This design was run with a modified .lib file in place of the original IHP SG13G2 PDK's. Gate delays, capacitances and power were changed (see the excerpt below), so these are not the results of the original IHP SG13G2. The PDK's .lef, .gds and wire RC files are unchanged.

File: src/rtl/byte_queue_if.sv
// byte_queue_if
//  Bundles the deserializer-side capture handshake and the consumer-side
//  dequeue/status signals of the byte queue.
//  Parameters: DATA_W (byte width), DEPTH (entries, power of two >= 2).
//  Signals:
//    data_in        byte from deserializer, valid while data_ready_in=1
//    data_ready_in  level request, held by the deserializer until acknowledged
//    ack_out        one-cycle acknowledge of an accepted byte
//    dequeue_in     pop request, sampled every rising edge
//    data_out       last popped byte (registered)
//    len_out        occupancy 0..DEPTH
//    full_out       occupancy == DEPTH (registered)
//    empty_out      occupancy == 0 (registered)
//    overflow_out   sticky error flag, present only with QUEUE_ERR_FLAGS_EN
//    underflow_out  sticky error flag, present only with QUEUE_ERR_FLAGS_EN
//  Modports: master = deserializer/consumer side, slave = the queue.
//  Optional feature macro: QUEUE_ERR_FLAGS_EN.
interface byte_queue_if #(
  parameter int DATA_W = 8,
  parameter int DEPTH  = 8
);
  localparam int ADDR_W = $clog2(DEPTH);

  logic [DATA_W-1:0] data_in;
  logic              data_ready_in;
  logic              ack_out;
  logic              dequeue_in;
  logic [DATA_W-1:0] data_out;
  logic [ADDR_W:0]   len_out;
  logic              full_out;
  logic              empty_out;
`ifdef QUEUE_ERR_FLAGS_EN
  logic              overflow_out;
  logic              underflow_out;
`endif

  modport master (
    output data_in, data_ready_in, dequeue_in,
    input  ack_out, data_out, len_out, full_out, empty_out
`ifdef QUEUE_ERR_FLAGS_EN
    , input overflow_out, underflow_out
`endif
  );

  modport slave (
    input  data_in, data_ready_in, dequeue_in,
    output ack_out, data_out, len_out, full_out, empty_out
`ifdef QUEUE_ERR_FLAGS_EN
    , output overflow_out, underflow_out
`endif
  );
endinterface

File: src/rtl/byte_queue.sv
// byte_queue
//  Byte FIFO sitting directly behind the serial deserializer. Each assembled
//  byte is captured through the data_ready_in/ack_out handshake and
//  acknowledged so the deserializer can rearm; bytes are handed out one per
//  dequeue request.
//  Ports:
//    clock_10KHZ  single clock, all logic on the rising edge
//    reset        asynchronous, active-low
//    bus          byte_queue_if.slave (handshake, dequeue and status signals)
//  Parameters: DATA_W (byte width), DEPTH (power of two >= 2).
//  Optional feature macro: QUEUE_ERR_FLAGS_EN adds the sticky overflow_out and
//  underflow_out flags; without it those ports and their logic are absent.
module byte_queue #(
  parameter int DATA_W = 8,
  parameter int DEPTH  = 8
) (
  input  logic         clock_10KHZ,
  input  logic         reset,
  byte_queue_if.slave  bus
);
  localparam int ADDR_W = $clog2(DEPTH);
  localparam logic [ADDR_W:0] FULL_CNT = (ADDR_W+1)'(DEPTH);
  localparam logic [ADDR_W:0] ONE_CNT  = (ADDR_W+1)'(1);

  typedef enum logic [1:0] {
    IDLE  = 2'd0,
    ACK   = 2'd1,
    DRAIN = 2'd2
  } state_t;

  state_t            state_q, state_d;
  logic [DATA_W-1:0] mem [DEPTH];
  logic [ADDR_W-1:0] wr_ptr, rd_ptr;
  logic [ADDR_W:0]   count, count_nxt;
  logic              full_q, empty_q, ack_q;
  logic [DATA_W-1:0] data_q;
  logic              wr_en, rd_en;

  // Enqueue handshake: capture in IDLE, one ACK cycle, then DRAIN until the
  // deserializer drops its request so one held byte is never captured twice.
  always_comb begin
    state_d = state_q;
    wr_en   = 1'b0;
    case (state_q)
      IDLE: begin
        // full_q is registered, so a pop on this same edge does not yet
        // make room; the request is taken on the following edge.
        if (bus.data_ready_in && !full_q) begin
          wr_en   = 1'b1;
          state_d = ACK;
        end
      end
      ACK:     state_d = DRAIN;
      DRAIN:   if (!bus.data_ready_in) state_d = IDLE;
      default: state_d = IDLE;
    endcase
  end

  assign rd_en = bus.dequeue_in && !empty_q;

  always_comb begin
    count_nxt = count;
    case ({wr_en, rd_en})
      2'b10:   count_nxt = count + ONE_CNT;
      2'b01:   count_nxt = count - ONE_CNT;
      default: count_nxt = count;
    endcase
  end

  // Control and output registers; flags are derived from the next count so
  // they line up with len_out.
  always_ff @(posedge clock_10KHZ or negedge reset) begin
    if (!reset) begin
      state_q <= IDLE;
      wr_ptr  <= '0;
      rd_ptr  <= '0;
      count   <= '0;
      full_q  <= 1'b0;
      empty_q <= 1'b1;
      ack_q   <= 1'b0;
      data_q  <= '0;
    end else begin
      state_q <= state_d;
      ack_q   <= wr_en;
      count   <= count_nxt;
      full_q  <= (count_nxt == FULL_CNT);
      empty_q <= (count_nxt == '0);
      if (wr_en) wr_ptr <= wr_ptr + 1'b1;
      if (rd_en) begin
        rd_ptr <= rd_ptr + 1'b1;
        data_q <= mem[rd_ptr];
      end
    end
  end

  // Storage is deliberately not reset.
  always_ff @(posedge clock_10KHZ) begin
    if (wr_en) mem[wr_ptr] <= bus.data_in;
  end

  assign bus.ack_out   = ack_q;
  assign bus.data_out  = data_q;
  assign bus.len_out   = count;
  assign bus.full_out  = full_q;
  assign bus.empty_out = empty_q;

`ifdef QUEUE_ERR_FLAGS_EN
  logic overflow_q, underflow_q;

  // Sticky error flags, cleared only by reset.
  always_ff @(posedge clock_10KHZ or negedge reset) begin
    if (!reset) begin
      overflow_q  <= 1'b0;
      underflow_q <= 1'b0;
    end else begin
      if (state_q == IDLE && bus.data_ready_in && full_q) overflow_q <= 1'b1;
      if (bus.dequeue_in && empty_q) underflow_q <= 1'b1;
    end
  end

  assign bus.overflow_out  = overflow_q;
  assign bus.underflow_out = underflow_q;
`endif
endmodule
File: src/flat_wrapper.sv
// flat-port wrapper written by rule: the top's interface ports become plain ports
module byte_queue_flat 
#(
  parameter int DATA_W = 8,
  parameter int DEPTH  = 8
)
  (clock_10KHZ, reset, bus_data_in, bus_data_ready_in, bus_dequeue_in, bus_ack_out, bus_data_out, bus_len_out, bus_full_out, bus_empty_out);
  byte_queue_if #(.DATA_W(DATA_W), .DEPTH(DEPTH)) bus_i ();
  input  logic clock_10KHZ;
  input  logic reset;
  input wire logic [$bits(bus_i.data_in)-1:0] bus_data_in;
  input wire logic [$bits(bus_i.data_ready_in)-1:0] bus_data_ready_in;
  input wire logic [$bits(bus_i.dequeue_in)-1:0] bus_dequeue_in;
  output wire logic [$bits(bus_i.ack_out)-1:0] bus_ack_out;
  output wire logic [$bits(bus_i.data_out)-1:0] bus_data_out;
  output wire logic [$bits(bus_i.len_out)-1:0] bus_len_out;
  output wire logic [$bits(bus_i.full_out)-1:0] bus_full_out;
  output wire logic [$bits(bus_i.empty_out)-1:0] bus_empty_out;
  assign bus_i.data_in = bus_data_in;
  assign bus_i.data_ready_in = bus_data_ready_in;
  assign bus_i.dequeue_in = bus_dequeue_in;
  assign bus_ack_out = bus_i.ack_out;
  assign bus_data_out = bus_i.data_out;
  assign bus_len_out = bus_i.len_out;
  assign bus_full_out = bus_i.full_out;
  assign bus_empty_out = bus_i.empty_out;
  byte_queue #(.DATA_W(DATA_W), .DEPTH(DEPTH)) u_core (.clock_10KHZ(clock_10KHZ), .reset(reset), .bus(bus_i));
endmodule
File: config.mk
export PLATFORM = ihp-sg13g2
export DESIGN_NAME = byte_queue_flat
export DESIGN_NICKNAME = d
export VERILOG_FILES = /design/src/rtl/byte_queue_if.sv /design/src/rtl/byte_queue.sv /design/src/flat_wrapper.sv
export SDC_FILE = /design/constraint.sdc
export NUM_CORES = 1
export LEC_CHECK = 0
export BUFFER_PORTS_ARGS = -buffer_cell sg13g2_buf_2
export CAP_MARGIN = 20
export CELL_PAD_IN_SITES_DETAIL_PLACEMENT = 0
export CELL_PAD_IN_SITES_GLOBAL_PLACEMENT = 1
export CORE_UTILIZATION = 30
export CTS_CLUSTER_SIZE = 6
export DETAILED_ROUTE_END_ITERATION = 10
export GPL_TIMING_DRIVEN = 0
export HOLD_SLACK_MARGIN = 0.05
export LIB_FILES = /design/modified/sg13g2_stdcell_typ_1p20V_25C.lib
export PLACE_DENSITY_LB_ADDON = 0.08
export SLEW_MARGIN = 10
export SYNTH_ARGS = -nofsm -noshare
export SYNTH_HDL_FRONTEND = slang
export SYNTH_SLANG_ARGS = --single-unit
File: constraint.sdc
create_clock -name clock_10KHZ -period 1.4 [get_ports clock_10KHZ]
set_clock_uncertainty 0.15 [all_clocks]
set_input_delay 0.07 -clock clock_10KHZ [delete_from_list [all_inputs] [get_ports clock_10KHZ]]
set_output_delay 0.07 -clock clock_10KHZ [all_outputs]
set_load 0.02 [all_outputs]
File: ihp-sg13g2_excerpts/config.mk
# From ihp-sg13g2/config.mk (excerpt)
# The design's config.mk overrides what is set with ?=.
export DONT_USE_CELLS += \
sg13g2_lgcp_1 \
sg13g2_sighold \
sg13g2_slgcp_1 \
sg13g2_dfrbp_2
export IO_PLACER_V ?= Metal2
export IO_PLACER_H ?= Metal3
export CORE_MARGIN ?= 17.5
export PLACE_DENSITY ?= 0.65
export MIN_ROUTING_LAYER    ?= Metal2
export MAX_ROUTING_LAYER    ?= Metal5
File: ihp-sg13g2_excerpts/tech.lef
# From ihp-sg13g2/lef/sg13g2_tech.lef (excerpt)
LAYER Metal2
  TYPE ROUTING ;
  DIRECTION VERTICAL ;
  PITCH 0.48 ;
  WIDTH 0.20 ;
END Metal2
LAYER Metal3
  TYPE ROUTING ;
  DIRECTION HORIZONTAL ;
  PITCH 0.42 ;
  WIDTH 0.20 ;
END Metal3
LAYER Metal4
  TYPE ROUTING ;
  DIRECTION VERTICAL ;
  PITCH 0.48 ;
  WIDTH 0.20 ;
END Metal4
LAYER Metal5
  TYPE ROUTING ;
  DIRECTION HORIZONTAL ;
  PITCH 0.42 ;
  WIDTH 0.20 ;
END Metal5
# From ihp-sg13g2/lef/sg13g2_stdcell.lef (excerpt)
SITE CoreSite
  CLASS CORE ;
  SIZE 0.48 BY 3.78 ;
END CoreSite
File: ihp-sg13g2_excerpts/setRC.tcl
# From ihp-sg13g2/setRC.tcl (excerpt)
# Resistance in kohm and capacitance in pF, per um of wire. Final timing uses extracted values instead.
set_layer_rc -layer Metal2 -resistance 2.53519E-03 -capacitance 1.69121E-04
set_layer_rc -layer Metal3 -resistance 1.54329E-03 -capacitance 1.82832E-04
set_layer_rc -layer Metal4 -resistance 6.31424E-04 -capacitance 1.66454E-04
set_layer_rc -layer Metal5 -resistance 6.84051E-04 -capacitance 8.57431E-05
set_wire_rc -signal -resistance 2.07259E-03 -capacitance 1.73072E-04
set_wire_rc -clock -resistance 2.48603E-03 -capacitance 1.44812E-04
File: ihp-sg13g2_excerpts/modified/cells.lib
/* modified .lib (not the original values) */
/* An excerpt, not the whole library; the values are the modified ones that the flow read. Cells:
   for some kinds of gate, the type with the most instances after synthesis of run 1. It also covers
   part of the worst setup path after layout of run 1. Some of that path's arcs have their delay
   table, with only the index points near the path's slews and loads. Where several tables fit an
   arc's edges, the slowest sets its delay; tables that set no delay on this path are left out. The
   other tables are samples, cut to their first index points. Everything else is left out. */
/* /design/modified/sg13g2_stdcell_typ_1p20V_25C.lib (modified) */
library (sg13g2_stdcell_typ_1p20V_25C) {
  delay_model : table_lookup;
  capacitive_load_unit (1,pf);
  leakage_power_unit : "1pW";
  time_unit : "1ns";
  voltage_unit : "1V";
  nom_voltage : 1.2;
  power_lut_template (POWER_7x7ds1) {
    variable_1 : input_transition_time;
    variable_2 : total_output_net_capacitance;
  }
  lu_table_template (TIMING_DELAY_7x7ds1) {
    variable_1 : input_net_transition;
    variable_2 : total_output_net_capacitance;
  }
  power_lut_template (passive_POWER_7x1ds1) {
    variable_1 : input_transition_time;
  }
  cell (sg13g2_a21oi_1) {
    area : 9.072;
    cell_leakage_power : 180.874;
    pin (Y) {
      direction : "output";
      function : "!((A1*A2)+B1)";
      timing () {
        related_pin : "A2";
        timing_sense : negative_unate;
        timing_type : combinational;
        cell_rise (TIMING_DELAY_7x7ds1) {
          index_1 ("0.0186, 0.0966");
          index_2 ("0.001, 0.0234, 0.039");
          values ( \
            "0.0406597, 0.137974, 0.204831", \
            "0.0615121, 0.162531, 0.229492" \
          );
        }
      }
    }
    pin (A1) {
      direction : "input";
      capacitance : 0.00337559;
      rise_capacitance : 0.00334423;
      fall_capacitance : 0.00340695;
    }
    pin (A2) {
      direction : "input";
      capacitance : 0.00341543;
      rise_capacitance : 0.00346732;
      fall_capacitance : 0.00336354;
    }
    pin (B1) {
      direction : "input";
      capacitance : 0.00322368;
      rise_capacitance : 0.00330266;
      fall_capacitance : 0.00314472;
    }
  }
  cell (sg13g2_and2_1) {
    area : 9.072;
    cell_leakage_power : 112.84;
    pin (X) {
      direction : "output";
      function : "(A*B)";
      timing () {
        related_pin : "A";
        timing_sense : positive_unate;
        timing_type : combinational;
        cell_rise (TIMING_DELAY_7x7ds1) {
          index_1 ("0.0186, 0.0966, 0.174");
          index_2 ("0.001, 0.0234, 0.039");
          values ( \
            "0.0749162, 0.152643, 0.202027", \
            "0.111291, 0.190117, 0.239415", \
            "0.13516, 0.21492, 0.264474" \
          );
        }
      }
    }
    pin (A) {
      direction : "input";
      capacitance : 0.00266969;
      rise_capacitance : 0.00267159;
      fall_capacitance : 0.00266778;
    }
    pin (B) {
      direction : "input";
      capacitance : 0.00266293;
      rise_capacitance : 0.00271897;
      fall_capacitance : 0.00260688;
    }
  }
  cell (sg13g2_buf_1) {
    area : 7.2576;
    cell_leakage_power : 123.555;
    pin (X) {
      direction : "output";
      function : "A";
    }
    pin (A) {
      direction : "input";
      capacitance : 0.00230866;
      rise_capacitance : 0.00233858;
      fall_capacitance : 0.00227873;
    }
  }
  cell (sg13g2_buf_2) {
    area : 9.072;
    pin (X) {
      direction : "output";
      function : "A";
      timing () {
        related_pin : "A";
        timing_sense : positive_unate;
        timing_type : combinational;
        cell_rise (TIMING_DELAY_7x7ds1) {
          index_1 ("0.0966, 0.174, 0.3294");
          index_2 ("0.001, 0.0468, 0.078");
          values ( \
            "0.0972487, 0.171312, 0.216778", \
            "0.122442, 0.198046, 0.243582", \
            "0.158904, 0.238906, 0.2837" \
          );
        }
      }
    }
    pin (A) {
      direction : "input";
      capacitance : 0.00267165;
      rise_capacitance : 0.00271626;
      fall_capacitance : 0.00262703;
    }
  }
  cell (sg13g2_buf_4) {
    area : 14.5152;
    pin (X) {
      direction : "output";
      function : "A";
      timing () {
        related_pin : "A";
        timing_sense : positive_unate;
        timing_type : combinational;
        cell_rise (TIMING_DELAY_7x7ds1) {
          index_1 ("0.0186, 0.0966, 0.174");
          index_2 ("0.001, 0.0936, 0.156, 0.2592");
          values ( \
            "0.0736972, 0.152331, 0.198114, 0.272811", \
            "0.117064, 0.196928, 0.242473, 0.317329", \
            "0.147752, 0.230187, 0.275556, 0.350135" \
          );
        }
      }
    }
    pin (A) {
      direction : "input";
      capacitance : 0.00377619;
      rise_capacitance : 0.00393638;
      fall_capacitance : 0.00361601;
    }
  }
  cell (sg13g2_dfrbpq_1) {
    area : 48.9888;
    cell_leakage_power : 745.353;
    pin (Q) {
      direction : "output";
      function : "IQ";
      timing () {
        related_pin : "CLK";
        timing_sense : non_unate;
        timing_type : rising_edge;
        cell_rise (TIMING_DELAY_7x7ds1) {
          index_1 ("0.0186, 0.0966, 0.174");
          index_2 ("0.001, 0.0234, 0.039");
          values ( \
            "0.134428, 0.190538, 0.22779", \
            "0.166739, 0.223344, 0.260695", \
            "0.188815, 0.245315, 0.282657" \
          );
        }
      }
    }
    pin (CLK) {
      direction : "input";
      capacitance : 0.00304665;
      rise_capacitance : 0.00326629;
      fall_capacitance : 0.0027904;
      internal_power () {
        rise_power (passive_POWER_7x1ds1) {
          index_1 ("0.0186, 0.0966");
          values ( \
            "0.0154655, 0.0149247" \
          );
        }
      }
    }
    pin (D) {
      direction : "input";
      capacitance : 0.00156158;
      rise_capacitance : 0.00155048;
      fall_capacitance : 0.00157269;
    }
    pin (RESET_B) {
      direction : "input";
      capacitance : 0.00559533;
      rise_capacitance : 0.00560625;
      fall_capacitance : 0.00558622;
    }
    ff (IQ,IQN) {
      clear : "RESET_B'";
      clocked_on : "CLK";
      next_state : "D";
    }
  }
  cell (sg13g2_inv_1) {
    area : 5.4432;
    cell_leakage_power : 74.3438;
    pin (Y) {
      direction : "output";
      function : "!(A)";
      timing () {
        related_pin : "A";
        timing_sense : negative_unate;
        timing_type : combinational;
        cell_rise (TIMING_DELAY_7x7ds1) {
          index_1 ("0.0186, 0.0966");
          index_2 ("0.001, 0.0234, 0.039");
          values ( \
            "0.0135727, 0.056032, 0.0845704", \
            "0.02629, 0.0840701, 0.113746" \
          );
        }
      }
    }
    pin (A) {
      direction : "input";
      capacitance : 0.00278143;
      rise_capacitance : 0.00283162;
      fall_capacitance : 0.00273124;
    }
  }
  cell (sg13g2_mux2_1) {
    area : 18.144;
    cell_leakage_power : 354.728;
    pin (X) {
      direction : "output";
      function : "(!S*A0)+(S*A1)";
      internal_power () {
        related_pin : "S";
        rise_power (POWER_7x7ds1) {
          index_1 ("0.0186, 0.0966");
          index_2 ("0.001, 0.0234, 0.039");
          values ( \
            "0.00889523, 0.00926822, 0.00929517", \
            "0.00880572, 0.0091598, 0.00921703" \
          );
        }
      }
    }
    pin (A0) {
      direction : "input";
      capacitance : 0.00364252;
      rise_capacitance : 0.00369814;
      fall_capacitance : 0.00358688;
    }
    pin (A1) {
      direction : "input";
      capacitance : 0.00377884;
      rise_capacitance : 0.00383424;
      fall_capacitance : 0.00372344;
    }
    pin (S) {
      direction : "input";
      capacitance : 0.00661591;
      rise_capacitance : 0.00667653;
      fall_capacitance : 0.00655528;
    }
  }
  cell (sg13g2_mux4_1) {
    area : 38.1024;
    pin (X) {
      direction : "output";
      function : "(A0*(!S0*!S1))+(A1*(S0*!S1))+(A2*(!S0*S1))+(A3*(S0*S1))";
      timing () {
        related_pin : "S1";
        timing_sense : negative_unate;
        timing_type : combinational;
        when : "(A0 * !A2 * !S0)";
        cell_fall (TIMING_DELAY_7x7ds1) {
          index_1 ("0.0186, 0.0966");
          index_2 ("0.001, 0.0234");
          values ( \
            "0.0688448, 0.120144", \
            "0.0907264, 0.141221" \
          );
        }
      }
    }
    pin (A0) {
      direction : "input";
      capacitance : 0.00364494;
      rise_capacitance : 0.0037019;
      fall_capacitance : 0.00358799;
    }
    pin (A1) {
      direction : "input";
      capacitance : 0.00361526;
      rise_capacitance : 0.00366872;
      fall_capacitance : 0.00356181;
    }
    pin (A2) {
      direction : "input";
      capacitance : 0.00364318;
      rise_capacitance : 0.00369787;
      fall_capacitance : 0.00358848;
    }
    pin (A3) {
      direction : "input";
      capacitance : 0.00372408;
      rise_capacitance : 0.00377724;
      fall_capacitance : 0.00367091;
    }
    pin (S0) {
      direction : "input";
      capacitance : 0.0108059;
      rise_capacitance : 0.0128782;
      fall_capacitance : 0.00873364;
    }
    pin (S1) {
      direction : "input";
      capacitance : 0.00657365;
      rise_capacitance : 0.00664602;
      fall_capacitance : 0.00650127;
    }
  }
  cell (sg13g2_nand2_1) {
    area : 7.2576;
    cell_leakage_power : 100.745;
    pin (Y) {
      direction : "output";
      function : "!(A*B)";
      timing () {
        related_pin : "A";
        timing_sense : negative_unate;
        timing_type : combinational;
        cell_rise (TIMING_DELAY_7x7ds1) {
          index_1 ("0.0186, 0.0966");
          index_2 ("0.001, 0.0234");
          values ( \
            "0.0243083, 0.0929405", \
            "0.046765, 0.138579" \
          );
        }
      }
    }
    pin (A) {
      direction : "input";
      capacitance : 0.00360741;
      rise_capacitance : 0.00365955;
      fall_capacitance : 0.00355528;
    }
    pin (B) {
      direction : "input";
      capacitance : 0.00372265;
      rise_capacitance : 0.00387004;
      fall_capacitance : 0.00357525;
    }
  }
  cell (sg13g2_nor2b_1) {
    area : 9.072;
    cell_leakage_power : 110.719;
    pin (Y) {
      direction : "output";
      function : "!(A+!B_N)";
      timing () {
        related_pin : "A";
        timing_sense : negative_unate;
        timing_type : combinational;
        cell_rise (TIMING_DELAY_7x7ds1) {
          index_1 ("0.0186, 0.0966");
          index_2 ("0.001, 0.0234, 0.039");
          values ( \
            "0.0243722, 0.115981, 0.178197", \
            "0.0401953, 0.140318, 0.202614" \
          );
        }
      }
    }
    pin (A) {
      direction : "input";
      capacitance : 0.00400517;
      rise_capacitance : 0.00410641;
      fall_capacitance : 0.00390392;
    }
    pin (B_N) {
      direction : "input";
      capacitance : 0.00310432;
      rise_capacitance : 0.0031457;
      fall_capacitance : 0.00306296;
    }
  }
  cell (sg13g2_o21ai_1) {
    area : 9.072;
    cell_leakage_power : 113.976;
    pin (Y) {
      direction : "output";
      function : "!((A1+A2)*B1)";
      timing () {
        related_pin : "A2";
        timing_sense : negative_unate;
        timing_type : combinational;
        cell_fall (TIMING_DELAY_7x7ds1) {
          index_1 ("0.0966, 0.174");
          index_2 ("0.001, 0.0234");
          values ( \
            "0.0757044, 0.204177", \
            "0.0910783, 0.239159" \
          );
        }
      }
    }
    pin (A1) {
      direction : "input";
      capacitance : 0.0032704;
      rise_capacitance : 0.00336025;
      fall_capacitance : 0.00318055;
    }
    pin (A2) {
      direction : "input";
      capacitance : 0.00324038;
      rise_capacitance : 0.00342171;
      fall_capacitance : 0.00305905;
    }
    pin (B1) {
      direction : "input";
      capacitance : 0.00311334;
      rise_capacitance : 0.00320063;
      fall_capacitance : 0.00302605;
    }
  }
  cell (sg13g2_or4_2) {
    area : 16.3296;
    cell_leakage_power : 159.88;
    pin (X) {
      direction : "output";
      function : "(A+B+C+D)";
      timing () {
        related_pin : "A";
        timing_sense : positive_unate;
        timing_type : combinational;
        cell_rise (TIMING_DELAY_7x7ds1) {
          index_1 ("0.0186, 0.0966, 0.174");
          index_2 ("0.001, 0.0468");
          values ( \
            "0.0497375, 0.0981357", \
            "0.0787834, 0.127341", \
            "0.0999277, 0.149638" \
          );
        }
      }
    }
    pin (A) {
      direction : "input";
      capacitance : 0.00251656;
      rise_capacitance : 0.00252703;
      fall_capacitance : 0.00250609;
    }
    pin (B) {
      direction : "input";
      capacitance : 0.00244523;
      rise_capacitance : 0.0024767;
      fall_capacitance : 0.00241376;
    }
    pin (C) {
      direction : "input";
      capacitance : 0.00241423;
      rise_capacitance : 0.00246198;
      fall_capacitance : 0.00236648;
    }
    pin (D) {
      direction : "input";
      capacitance : 0.0023305;
      rise_capacitance : 0.00243353;
      fall_capacitance : 0.00222748;
    }
  }
  cell (sg13g2_tiehi) {
    area : 7.2576;
    cell_leakage_power : 64.4534;
    pin (L_HI) {
      direction : "output";
      function : "1";
    }
  }
  cell (sg13g2_xnor2_1) {
    area : 14.5152;
    cell_leakage_power : 198.662;
    pin (Y) {
      direction : "output";
      function : "!(A^B)";
      timing () {
        related_pin : "A";
        timing_sense : non_unate;
        timing_type : combinational;
        cell_rise (TIMING_DELAY_7x7ds1) {
          index_1 ("0.0186, 0.0966");
          index_2 ("0.001, 0.0234");
          values ( \
            "0.055484, 0.190143", \
            "0.0835766, 0.222955" \
          );
        }
      }
      internal_power () {
        related_pin : "B";
        rise_power (POWER_7x7ds1) {
          index_1 ("0.0186, 0.0966");
          index_2 ("0.001, 0.0234");
          values ( \
            "0.0108183, 0.0107734", \
            "0.0103598, 0.0105742" \
          );
        }
      }
    }
    pin (A) {
      direction : "input";
      capacitance : 0.00668993;
      rise_capacitance : 0.00672943;
      fall_capacitance : 0.00665043;
    }
    pin (B) {
      direction : "input";
      capacitance : 0.00605509;
      rise_capacitance : 0.00608044;
      fall_capacitance : 0.00602974;
    }
  }
}
The following results are with the modified .lib, not the original.
==> Use of the excerpt's cells after synthesis of run 1 <==
{ "synth_cells_by_type": {"columns": ["cell_type", "count", "area_um2"], "rows": [
  ["dfrbpq_1", 87, 4262.0],
  ["mux2_1", 64, 1161.2],
  ["mux4_1", 16, 609.6],
  ["nand2_1", 15, 108.9],
  ["buf_1", 14, 101.6],
  ["o21ai_1", 12, 108.9],
  ["nor2b_1", 10, 90.7],
  ["a21oi_1", 9, 81.6],
  ["xnor2_1", 8, 116.1],
  ["buf_4", 5, 72.6],
  ["buf_2", 5, 45.4],
  ["inv_1", 4, 21.8],
  ["and2_1", 3, 27.2],
  ["or4_2", 1, 16.3],
  ["tiehi", 1, 7.3],
  ["other types (18)", 32, 377.3],
  ["all cells", 286, 7208.5]
]} }

==> Slew, load and delay along the final worst setup path of run 1 <==
With extracted wires. A load is pins plus wire; the timer also models wire resistance, so a delay can differ from the table's value at that load.
{ "layout_path_start": {"kind": "reg2reg", "launch_clock_arrival_ns": 0.3141} }
{ "layout_path_arcs": {"columns": ["cell_type", "arc", "edges", "wire_delay_in_ns", "in_slew_ns", "fanout", "output_load_pF", "cell_delay_ns"], "rows": [
  ["dfrbpq_1", "CLK->Q", "rise->rise", 0.0000, 0.0312, 1, 0.0074, 0.1556],
  ["buf_4", "A->X", "rise->rise", 0.0001, 0.0345, 3, 0.0392, 0.1147],
  ["buf_4", "A->X", "rise->rise", 0.0002, 0.0563, 8, 0.1183, 0.1910],
  ["buf_2", "A->X", "rise->rise", 0.0016, 0.1344, 3, 0.0254, 0.1493],
  ["buf_4", "A->X", "rise->rise", 0.0002, 0.0666, 8, 0.0656, 0.1554],
  ["mux4_1", "S1->X", "rise->fall", 0.0003, 0.0836, 1, 0.0058, 0.0979],
  ["a21oi_1", "A2->Y", "fall->rise", 0.0000, 0.0296, 1, 0.0177, 0.1164],
  ["o21ai_1", "A2->Y", "rise->fall", 0.0005, 0.1244, 1, 0.0018, 0.0860]
]} }
{ "layout_path_end": {"t_arrival_ns": 1.3834, "required_time_ns": 1.4598, "slack_ns": 0.0764} }

The following results are with the modified .lib, not the original.
==> run_results.csv, run 1 <==
group,metric,value,unit
global_route,grt_start_max_net_pins,17,
die,nWellTaps,0,
logic_synthesis,yosysWarningCount,1,
drt,firstDrtPassIters,4,
drt,metal2Wirelength,6.996,mm
worst_hold_path,hp-class,"flip-flop to flip-flop",
timing,finalCritPeriodShare,94.54,%
clock_tree,cts_sinks,87,
die,die-area,0.03610,sq mm
placement,place_hpwl,9.057,mm
timing,min_period,1324,ps
power,p_clk_share,22.6,%
worst_setup_path,cp_data_required_time,1460,ps
timing,fin_ws,76.39,ps
timing,rsz0062_at_grt,"false",
drt,drc_errors,0,
worst_setup_path,cp_slowest_stage_delay,190,ps
die,initial_core_util,30.85,%
logic_synthesis,syn_inst,286,
job,cap_viol_max_count,0,
final_layout,antenna_cells,0,
power,powerDensity,1490,mW/mm^2
die,ioPinCount,27,
power,seq_power_share,54.8,%
logic_synthesis,ys_ff_latch,87,
logic_synthesis,ys_types,33,
drt,wl_per_cell,31.42,um
placement,place_ws,-382.8,ps
timing,finalHoldViolCount,0,
final_layout,final_cell_mix,"87 x dfrbpq_1, 64 x mux2_1, 64 x tiehi",
logic_synthesis,avgSynthCellArea,25.20,sq um
power,power.leakage,1089,nW
placement,port_buffers,18,
drt,dr_wl_metal4,50,um
clock_tree,cts_tree,"done",
global_route,grt.total_usage,5.217,%
outcome,status,"complete, but fails checks",
global_route,grt_pass1_wl,19.86,mm
drt,ant_nets,0,
global_route,antenna_found_initial,0,
global_route,overflow,0,
power,combPwrFrac,22.6,%
drt,routed_wl,13.23,mm
final_layout,seqCellArea,0.004262,sq mm
worst_setup_path,critPathKind,"flip-flop to flip-flop",
drt,vias_per_cell,5.746,
clock_tree,cts_buffers,17,
worst_setup_path,slowest_stage,"buf_4",
final_layout,areaGrowthSynthToFinish,25.50,%
power,ir_worst_vdd,7778,uV
logic_synthesis,seq_area_frac_synth,59.12,%
worst_setup_path,crit_family,"buffers and inverters",
worst_setup_path,startpoint_type,"flip-flop",
outcome,violations,"fanout limit",
die,die_h,190.0,um
final_layout,final_common_cell,"dfrbpq_1",
drt,wl_metal3,6.170,mm
power,switching_power,2.594,mW
timing,slew_violations,0,
worst_setup_path,cp-end-kind,"flip-flop",
final_layout,multi_input_area,0.002687,sq mm
timing,max_freq,755.5,MHz
clock_tree,clk_pin_slew_worst_paths,30,ps
power,intPower,10.88,mW
worst_setup_path,cp_cell_sequence,"buf_4, buf_4, buf_2, buf_4, mux4_1, a21oi_1, o21ai_1",
timing,worst_pin_slew,284.0,ps
worst_setup_path,critPathMostFrequentCell,"buf_4",
clock_tree,htreeDepth,4,
worst_setup_path,cp_max_fo,8,
final_layout,final_layout_size_suffix_gt1_share,15.44,%
clock_tree,clockRootBuffer,"buf_8",
worst_setup_path,worst-path-buf-inv,4,
die,die_w,190.0,um
drt,dr.first_iter.drc_count,75,
final_layout,nets,426,
die,design.core.area,0.02337,sq mm
final_layout,nFillCells,1405,
final_layout,finish.utilization,38.71,%
global_route,grt_pass1_vias,2652,
die,row_count,40,
power,switching_share,19.24,%
clock_tree,clockBufferDepth,2,
drt,vias,2419,
placement,gp_congestion,0.4447,
clock_tree,clkLatencyLatePin,320,ps
timing,drv_fanout,1,
timing,holdWs,99.53,ps
timing,max_slew_margin,88.67,%
logic_synthesis,synthesis.area,0.007209,sq mm
timing,setup_viol_count_final,0,
worst_setup_path,cp.arrival,1380,ps
[layer usage]
| layer | global-route usage [%] | share of wire [%] | vias up |
|---|---|---|---|
| Metal5 | 0 | 0.076 | - |
| Metal4 | 0.03707 | 0.38 | 2 |
| Metal3 | 8.599 | 47 | 16 |
| Metal2 | 12.65 | 53 | 1086 |
| Metal1 | - | - | 1315 |
[worst reg2reg max path, stage by stage (launching register included)]
cell	delay [ps]
dfrbpq_1	160
buf_4	110
buf_4	190
buf_2	150
buf_4	160
mux4_1	100
a21oi_1	120
o21ai_1	90
[synth_stat cells]
master    instances  area share [%]
buf_2             5            0.63
xnor2_1           8             1.6
nor2b_2           1            0.18
nor4_2            3            0.91
and4_1            1            0.20
nor2_1            2            0.20
nand4_1           6            0.91
or2_1             1            0.13
xor2_1            1            0.20
and3_1            1            0.18
a21oi_1           9             1.1
nor4_1            1            0.15
mux2_1           64              16
nor3_2            1            0.23
a221oi_1          1            0.20
nand3_1           3            0.38
nor3_1            1            0.13
nand2b_1          4            0.50
nand2_2           1            0.15
nor2b_1          10             1.3
a22oi_1           2            0.30
buf_4             5             1.0
tiehi             1            0.10
inv_4             1            0.15
or4_2             1            0.23
nor2_2            1            0.15
o21ai_1          12             1.5
nand2_1          15             1.5
inv_1             4            0.30
buf_1            14             1.4
mux4_1           16             8.5
dfrbpq_1         87              59
and2_1            3            0.38
[final timing paths]
| path | from | end | slack [ps] | cells past startpoint |
|---|---|---|---|---|
| max | u_core.rd_ptr[0]$_DFFE_PN0P_ | u_core.bus.data_out[0]$_DFFE_PN0P_ | 80 | 7 |
| min | u_core.mem[2][1]$_DFFE_PP_ | u_core.mem[2][1]$_DFFE_PP_ | 100 | 1 |
| max reg2reg | u_core.rd_ptr[0]$_DFFE_PN0P_ | u_core.bus.data_out[0]$_DFFE_PN0P_ | 80 | 7 |
| min reg2reg | u_core.mem[2][1]$_DFFE_PP_ | u_core.mem[2][1]$_DFFE_PP_ | 100 | 1 |
| max in group asynchronous | reset | u_core.bus.data_out[6]$_DFFE_PN0P_ | 450 | 4 |
| min in group asynchronous | reset | u_core.bus.len_out[0]$_DFF_PN0_ | 300 | 3 |
[timing repair]
| item | CTS | global route |
|---|---|---|
| endpoints found under the hold margin | 78 | 1 |
| endpoints found under the setup margin | 41 | 11 |
| gates cloned | 0 | 0 |
| gates resized for setup | 11 | 5 |
| hold buffers | 11 | 1 |
| pin swaps | 3 | 0 |
| setup buffers | 3 | 0 |
[stage by stage]
step / cell area [sq um] / setup TNS [ps] / instances / power [mW]
2_1_floorplan: 7666 / 0 / 349 / 9.597
6_report: 9047 / 0 / 421 / 13.48
5_1_grt: 9047 / 0 / 421 / 13.98
3_3_place_gp: 7829 / -865.5 / 367 / 10.33
4_1_cts: 9010 / 0 / 421 / 13.59
3_5_place_dp: 7931 / -3533 / 381 / 10.43
[sequential cells by signal, indices dropped and copies added (netlist names)]
signal	count
u_core.state_q	2
u_core.wr_ptr	3
u_core.bus.len_out	4
u_core.bus.ack_out	1
u_core.bus.empty_out	1
u_core.bus.data_out	8
u_core.rd_ptr	3
u_core.bus.full_out	1
u_core.mem	64
[kinds of logic after synthesis]
kind of cell,after synthesis,share of synthesized area (%)
and+or+nand+nor,56,7.752
other,1,0.1007
DFF,87,59.12
xor gates and xnor gates,9,1.812
buffers and inverters,29,3.499
AOI/OAI and AO/OA,24,3.145
muxes,80,24.57
[power by group through the flow]
| stage | clock, mW | combinational (mW) | sequential, mW |
|---|---|---|---|
| after floorplan | 0 | 2.18 | 7.42 |
| after global placement | 0 | 2.89 | 7.45 |
| after detailed placement | 0 | 2.98 | 7.45 |
| after CTS | 3.10 | 3.08 | 7.41 |
| after global routing | 3.19 | 3.31 | 7.49 |
| final | 3.04 | 3.05 | 7.39 |
[cell type report]
type	count	area share, %
Sequential cell	87	47.11
Multi-Input combinational cell	169	29.70
Clock buffer	17	8.283
Timing Repair Buffer	47	6.458
Tie cell	64	5.134
Buffer	23	2.407
Clock inverter	9	0.5415
Inverter	5	0.3610
(Power assumes the default switching activity.)
==> inputs of run 2 (changes only) <==
--- a/config.mk
+++ b/config.mk
@@ -9,7 +9,7 @@
 export CAP_MARGIN = 20
 export CELL_PAD_IN_SITES_DETAIL_PLACEMENT = 0
 export CELL_PAD_IN_SITES_GLOBAL_PLACEMENT = 1
-export CORE_UTILIZATION = 30
+export CORE_UTILIZATION = 45
 export CTS_CLUSTER_SIZE = 6
 export DETAILED_ROUTE_END_ITERATION = 10
 export GPL_TIMING_DRIVEN = 0
The following results are with the modified .lib, not the original.
==> run 2 against run 1 <==
Compared with the run above:
- the run still ends with fanout limit unresolved
- routed wire length is 11% lower
- critical endpoint is now u_core.mem[3][6]$_DFFE_PP_
- die area is 28% lower
- utilization is 16 points higher
- clock power is 41% lower
- critical path type unchanged
- worst hold slack better by 2.9 ps
- sequential share of layout area is 2.1 points higher
- first-iteration DRC count is 20% higher
- worst setup slack better by 60 ps
- highest routed layer is now Metal4
- fmax is 4.8% higher
==> run_results.csv, run 2 (same netlist as run 1, synthesis figures left out) <==
group,metric,value,unit
worst_setup_path,startpoint,"u_core.wr_ptr[1]$_DFFE_PN0P_",
drt,metal2Wirelength,6.342,mm
worst_setup_path,cp_max_fo,8,
power,ir_worst_vdd,13120,uV
timing,drv_fanout,1,
global_route,grt_pass1_vias,2673,
clock_tree,cts_sinks,87,
drt,routed_wl,11.75,mm
worst_setup_path,cp-end-kind,"flip-flop",
final_layout,antenna_cells,0,
outcome,violations,"fanout limit",
drt,ant_nets,0,
drt,vias_per_cell,5.741,
worst_setup_path,regToRegSetupSlack,140,ps
clock_tree,clk_pin_slew_worst_paths,40,ps
die,row_count,33,
timing,rsz0062_at_grt,"false",
die,initial_core_util,45.78,%
final_layout,nets,426,
final_layout,top_register,"u_core.mem",
final_layout,final_cell_mix,"87 x dfrbpq_1, 64 x mux2_1, 64 x tiehi",
global_route,use_metal4,0,%
global_route,grt_use_metal3,10.46,%
global_route,use_metal2,15.96,%
clock_tree,clockRootBuffer,"buf_4",
drt,firstDrtPassIters,4,
die,die-area,0.02610,sq mm
timing,max_slew_margin,89.60,%
die,ioPinCount,27,
placement,gp_congestion,0.4537,
drt,dr_wl_metal4,59,um
timing,slew_violations,0,
placement,port_buffers,18,
outcome,status,"complete, but fails checks",
power,powerDensity,1405,mW/mm^2
final_layout,largest_reg_flops,64,
die,die_h,161.6,um
drt,vias,2417,
die,die_w,161.6,um
timing,min_period,1264,ps
die,design.core.area,0.01575,sq mm
global_route,grt-busiest-layer,"Metal2",
timing,finalCritPeriodShare,90.26,%
clock_tree,cts_buffers,17,
timing,finalHoldViolCount,0,
drt,wl_per_cell,27.90,um
job,cap_viol_max_count,0,
worst_setup_path,critPathKind,"flip-flop to flip-flop",
worst_setup_path,endpoint,"u_core.mem[3][6]$_DFFE_PP_",
drt,drc_errors,0,
drt,wl_metal3,5.343,mm
timing,fin_ws,136.4,ps
global_route,antenna_found_initial,0,
global_route,grt.total_usage,6.451,%
timing,setup_viol_count_final,0,
global_route,overflow,0,
worst_setup_path,ff2ff_path_depth,6,
placement,place_ws,-260.4,ps
global_route,grt_pass1_wl,18.45,mm
worst_setup_path,cp_data_required_time,1500,ps
worst_setup_path,startpoint_type,"flip-flop",
final_layout,areaGrowthSynthToFinish,20.04,%
worst_setup_path,cp.arrival,1370,ps
worst_setup_path,reg2reg_from,"u_core.wr_ptr[1]$_DFFE_PN0P_",
die,nWellTaps,0,
final_layout,final_common_cell,"dfrbpq_1",
clock_tree,clkLatencyLatePin,360,ps
clock_tree,cts_tree,"done",
worst_hold_path,hp-class,"flip-flop to flip-flop",
placement,place_hpwl,7.992,mm
power,power.leakage,573.8,nW
clock_tree,clockBufferDepth,2,
timing,tns,0,ps
final_layout,final_layout_size_suffix_gt1_share,15.44,%
power,power,12.15,mW
global_route,grt_start_max_net_pins,17,
clock_tree,htreeDepth,4,
drt,dr.first_iter.drc_count,90,
timing,max_freq,791.4,MHz
timing,worst_pin_slew,260.7,ps
worst_setup_path,crit-reg2reg-capture,"u_core.mem[3][6]$_DFFE_PP_",
## run 2: cell count changes in the layout (fill, tap and decap cells not counted)
cell           before  now
dlygate4sd3_1      12   11
buf_4              13    9
buf_1              19   20
buf_2              23   28
buf_16             16    0
buf_8               4   19
## run 2: critical path, cell delays in order, from the launching register on
cell      delay [ps]
dfrbpq_1         150
buf_2             80
buf_1            210
nand2_1          160
nor3_2           100
buf_4            190
mux2_1           120
## run 2: report_power, final
group          switching [mW]  internal, mW
Sequential              0.451          6.94
Combinational            1.27          1.71
Clock                   0.663          1.12
## run 2: layout make-up
type                    count  area [sq um]
plain buffers              24         219.5
clock buffers              17         391.9
clock inverters             9         48.99
fillers                   845          7094
inverters                   5         32.66
multi-input cells         169          2687
flip-flops and latches     87          4262
tie cells                  64         464.5
repair buffers             46         546.1
## run 2: worst min path at each step
stage | startpoint | to | slack (ps) | cells after the start
final | u_core.mem[2][0]$_DFFE_PP_ | u_core.mem[2][0]$_DFFE_PP_ | 100 | 1
after global routing | u_core.mem[0][5]$_DFFE_PP_ | u_core.mem[0][5]$_DFFE_PP_ | 110 | 1
after CTS | u_core.mem[0][5]$_DFFE_PP_ | u_core.mem[0][5]$_DFFE_PP_ | 100 | 1
after detailed placement | u_core.mem[4][6]$_DFFE_PP_ | u_core.mem[4][6]$_DFFE_PP_ | 90 | 1
after global placement | u_core.mem[1][2]$_DFFE_PP_ | u_core.mem[1][2]$_DFFE_PP_ | 90 | 1
after floorplan | reset | u_core.bus.ack_out$_DFF_PN0_ | 3 | 0
## run 2: per-layer routing
metal,vias to the layer above,share of wire (%)
Metal5,-,0
Metal4,0,0.50
Metal3,16,45
Metal2,1089,54
Metal1,1312,-
## run 2: what timing repair did
| item | CTS | global route |
|---|---|---|
| hold buffers | 11 | 0 |
| endpoints found under the hold margin | 82 | 0 |
| setup buffers | 3 | 0 |
| resized for setup | 6 | 5 |
| setup endpoints to repair | 42 | 14 |
| pin swaps | 3 | 0 |
| gates cloned | 0 | 0 |
## run 2: stage by stage
step	hold WS [ps]	std cells	area, sq um	util (%)
4_1_cts	103.2	421	8637	54.85
2_1_floorplan	3.427	349	7666	-
5_1_grt	109.1	421	8653	54.95
6_report	102.4	421	8653	54.95
3_3_place_gp	93.17	367	7829	49.72
3_5_place_dp	93.91	381	7931	50.36
==> inputs of run 3 (changes only) <==
--- a/config.mk
+++ b/config.mk
@@ -15,6 +15,7 @@
 export GPL_TIMING_DRIVEN = 0
 export HOLD_SLACK_MARGIN = 0.05
 export LIB_FILES = /design/modified/sg13g2_stdcell_typ_1p20V_25C.lib
+export MAX_ROUTING_LAYER = Metal4
 export PLACE_DENSITY_LB_ADDON = 0.08
 export SLEW_MARGIN = 10
 export SYNTH_ARGS = -nofsm -noshare
The following results are with the modified .lib, not the original.
==> run 3 against run 2 <==
Compared with the run above:
- the run still ends with fanout limit unresolved
- non-clock buffer count did not move
- worst setup slack got worse by 36 ps
- critical path depth unchanged
==> run_results.csv, run 3 (same netlist as run 1, synthesis figures left out) <==
group,metric,value,unit
final_layout,finish.utilization,54.91,%
clock_tree,clk_pin_slew_worst_paths,40,ps
placement,gp_congestion,0.5572,
final_layout,design_area,0.008647,sq mm
timing,fin_ws,100.7,ps
timing,finalHoldViolCount,0,
timing,finalCritPeriodShare,92.81,%
worst_setup_path,worst-path-buf-inv,3,
clock_tree,clockRootBuffer,"buf_4",
final_layout,largest_reg_flops,64,
worst_setup_path,slowest_stage,"buf_2",
drt,wl_per_cell,27.94,um
power,power,12.14,mW
drt,routed_wl,11.76,mm
worst_setup_path,ff2ff_path_depth,6,
worst_setup_path,reg2reg_from,"u_core.rd_ptr[2]$_DFFE_PN0P_",
die,ioPinCount,27,
power,switching_share,19.60,%
drt,vias,2396,
power,powerDensity,1404,mW/mm^2
global_route,antenna_found_initial,0,
worst_setup_path,cp_slowest_stage_delay,230,ps
power,intPower,9.760,mW
final_layout,final_common_cell,"dfrbpq_1",
placement,place_ws,-260.4,ps
worst_hold_path,hp-class,"flip-flop to flip-flop",
worst_setup_path,cp_max_fo,8,
timing,min_period,1299,ps
placement,place_hpwl,7.992,mm
outcome,violations,"fanout limit",
final_layout,nets,426,
worst_setup_path,crit_cells,6,
timing,worst_pin_slew,255.8,ps
clock_tree,htreeDepth,4,
final_layout,nFillCells,845,
final_layout,antenna_cells,0,
final_layout,final_cell_mix,"87 x dfrbpq_1, 64 x mux2_1, 64 x tiehi",
timing,slew_violations,0,
timing,rsz0062_at_grt,"false",
final_layout,areaGrowthSynthToFinish,19.96,%
global_route,grt.total_usage,8.981,%
worst_setup_path,critPathMostFrequentCell,"buf_2",
worst_setup_path,crit_family,"buffers and inverters",
worst_setup_path,cp-end-kind,"flip-flop",
timing,setup_viol_count_final,0,
global_route,grt_pass1_vias,2677,
global_route,grt_pass1_wl,18.50,mm
worst_setup_path,crit-reg2reg-capture,"u_core.bus.data_out[7]$_DFFE_PN0P_",
clock_tree,clockBufferDepth,2,
worst_setup_path,startpoint_type,"flip-flop",
drt,firstDrtPassIters,4,
outcome,status,"complete, but fails checks",
die,die_h,161.6,um
drt,vias_per_cell,5.691,
final_layout,final_layout_size_suffix_gt1_share,15.44,%
power,power.leakage,574.0,nW
die,die-area,0.02610,sq mm
power,switching_power,2.380,mW
worst_setup_path,endpoint,"u_core.bus.data_out[7]$_DFFE_PN0P_",
power,p_clk_share,14.6,%
drt,dr.first_iter.drc_count,106,
timing,max_freq,769.6,MHz
clock_tree,cts_tree,"done",
clock_tree,cts_sinks,87,
drt,drc_errors,0,
placement,dpl_cell_area,0.007931,sq mm
timing,max_slew_margin,89.80,%
clock_tree,cts_buffers,17,
global_route,overflow,0,
final_layout,top_register,"u_core.mem",
die,nWellTaps,0,
power,ir_worst_vdd,14670,uV
job,cap_viol_max_count,0,
timing,drv_fanout,1,
die,row_count,33,
clock_tree,clkLatencyLatePin,350,ps
worst_setup_path,regToRegSetupSlack,100,ps
power,seq_power_share,60.9,%
worst_setup_path,cp_cell_sequence,"buf_2, buf_2, buf_2, mux4_1, a21oi_1, o21ai_1",
worst_setup_path,cp_data_required_time,1500,ps
global_route,grt_start_max_net_pins,17,
worst_setup_path,startpoint,"u_core.rd_ptr[2]$_DFFE_PN0P_",
drt,ant_nets,0,
die,initial_core_util,45.78,%
die,die_w,161.6,um
placement,port_buffers,18,
worst_setup_path,cp.arrival,1400,ps
worst_setup_path,critPathKind,"flip-flop to flip-flop",
die,design.core.area,0.01575,sq mm
power,combPwrFrac,24.5,%
-- run 3: changes by cell type in the layout (fill, tap and decap cells not counted) --
cell,previous run,this run
buf_2,28,29
buf_4,9,8
-- run 3: worst min path at each step --
stage               slack, ps                            to                        from  depth (start not counted)
global placement           90    u_core.mem[1][2]$_DFFE_PP_  u_core.mem[1][2]$_DFFE_PP_                          1
global route              110    u_core.mem[0][5]$_DFFE_PP_  u_core.mem[0][5]$_DFFE_PP_                          1
CTS                       100    u_core.mem[0][5]$_DFFE_PP_  u_core.mem[0][5]$_DFFE_PP_                          1
detailed placement         90    u_core.mem[4][6]$_DFFE_PP_  u_core.mem[4][6]$_DFFE_PP_                          1
floorplan                   3  u_core.bus.ack_out$_DFF_PN0_                       reset                          0
finish                    100    u_core.mem[2][3]$_DFFE_PP_  u_core.mem[2][3]$_DFFE_PP_                          1
-- run 3: repair_timing --
item | CTS | global route
setup buffers | 3 | 0
gates resized for setup | 6 | 4
setup endpoints to repair | 42 | 16
hold buffers | 11 | 0
pin swaps | 3 | 0
hold endpoints to repair | 82 | 0
-- run 3: cell type report --
cell class,count,area [sq um],share of cell area (%)
Multi-Input combinational cell,169,2687,31.07
Timing Repair Buffer,46,540.7,6.253
Inverter,5,32.66,0.3777
Sequential cell,87,4262,49.29
Buffer,24,219.5,2.539
Clock buffer,17,391.9,4.532
Clock inverter,9,48.99,0.5665
Tie cell,64,464.5,5.371
-- run 3: layer usage --
layer	wire, um	GRT usage [%]
Metal2	6374	16.12
Metal3	5326	10.40
Metal5	0	-
Metal4	61	0
-- run 3: power by group through the flow --
stage                     sequential [mW]  combinational [mW]  clock [mW]
after floorplan                      7.42                2.18           0
after global placement               7.44                2.79           0
after detailed placement             7.46                2.90           0
after CTS                            7.40                2.98        1.81
after global routing                 7.48                3.21        1.92
final                                7.39                2.98        1.77
-- run 3: through the flow --
step / TNS (ps) / cells / hold slack [ps]
global placement: -37.22 / 367 / 93.17
CTS: 0 / 421 / 103.2
finish: 0 / 421 / 101.9
global route: 0 / 421 / 109.1
detailed placement: -2352 / 381 / 93.91
floorplan: 0 / 349 / 3.427
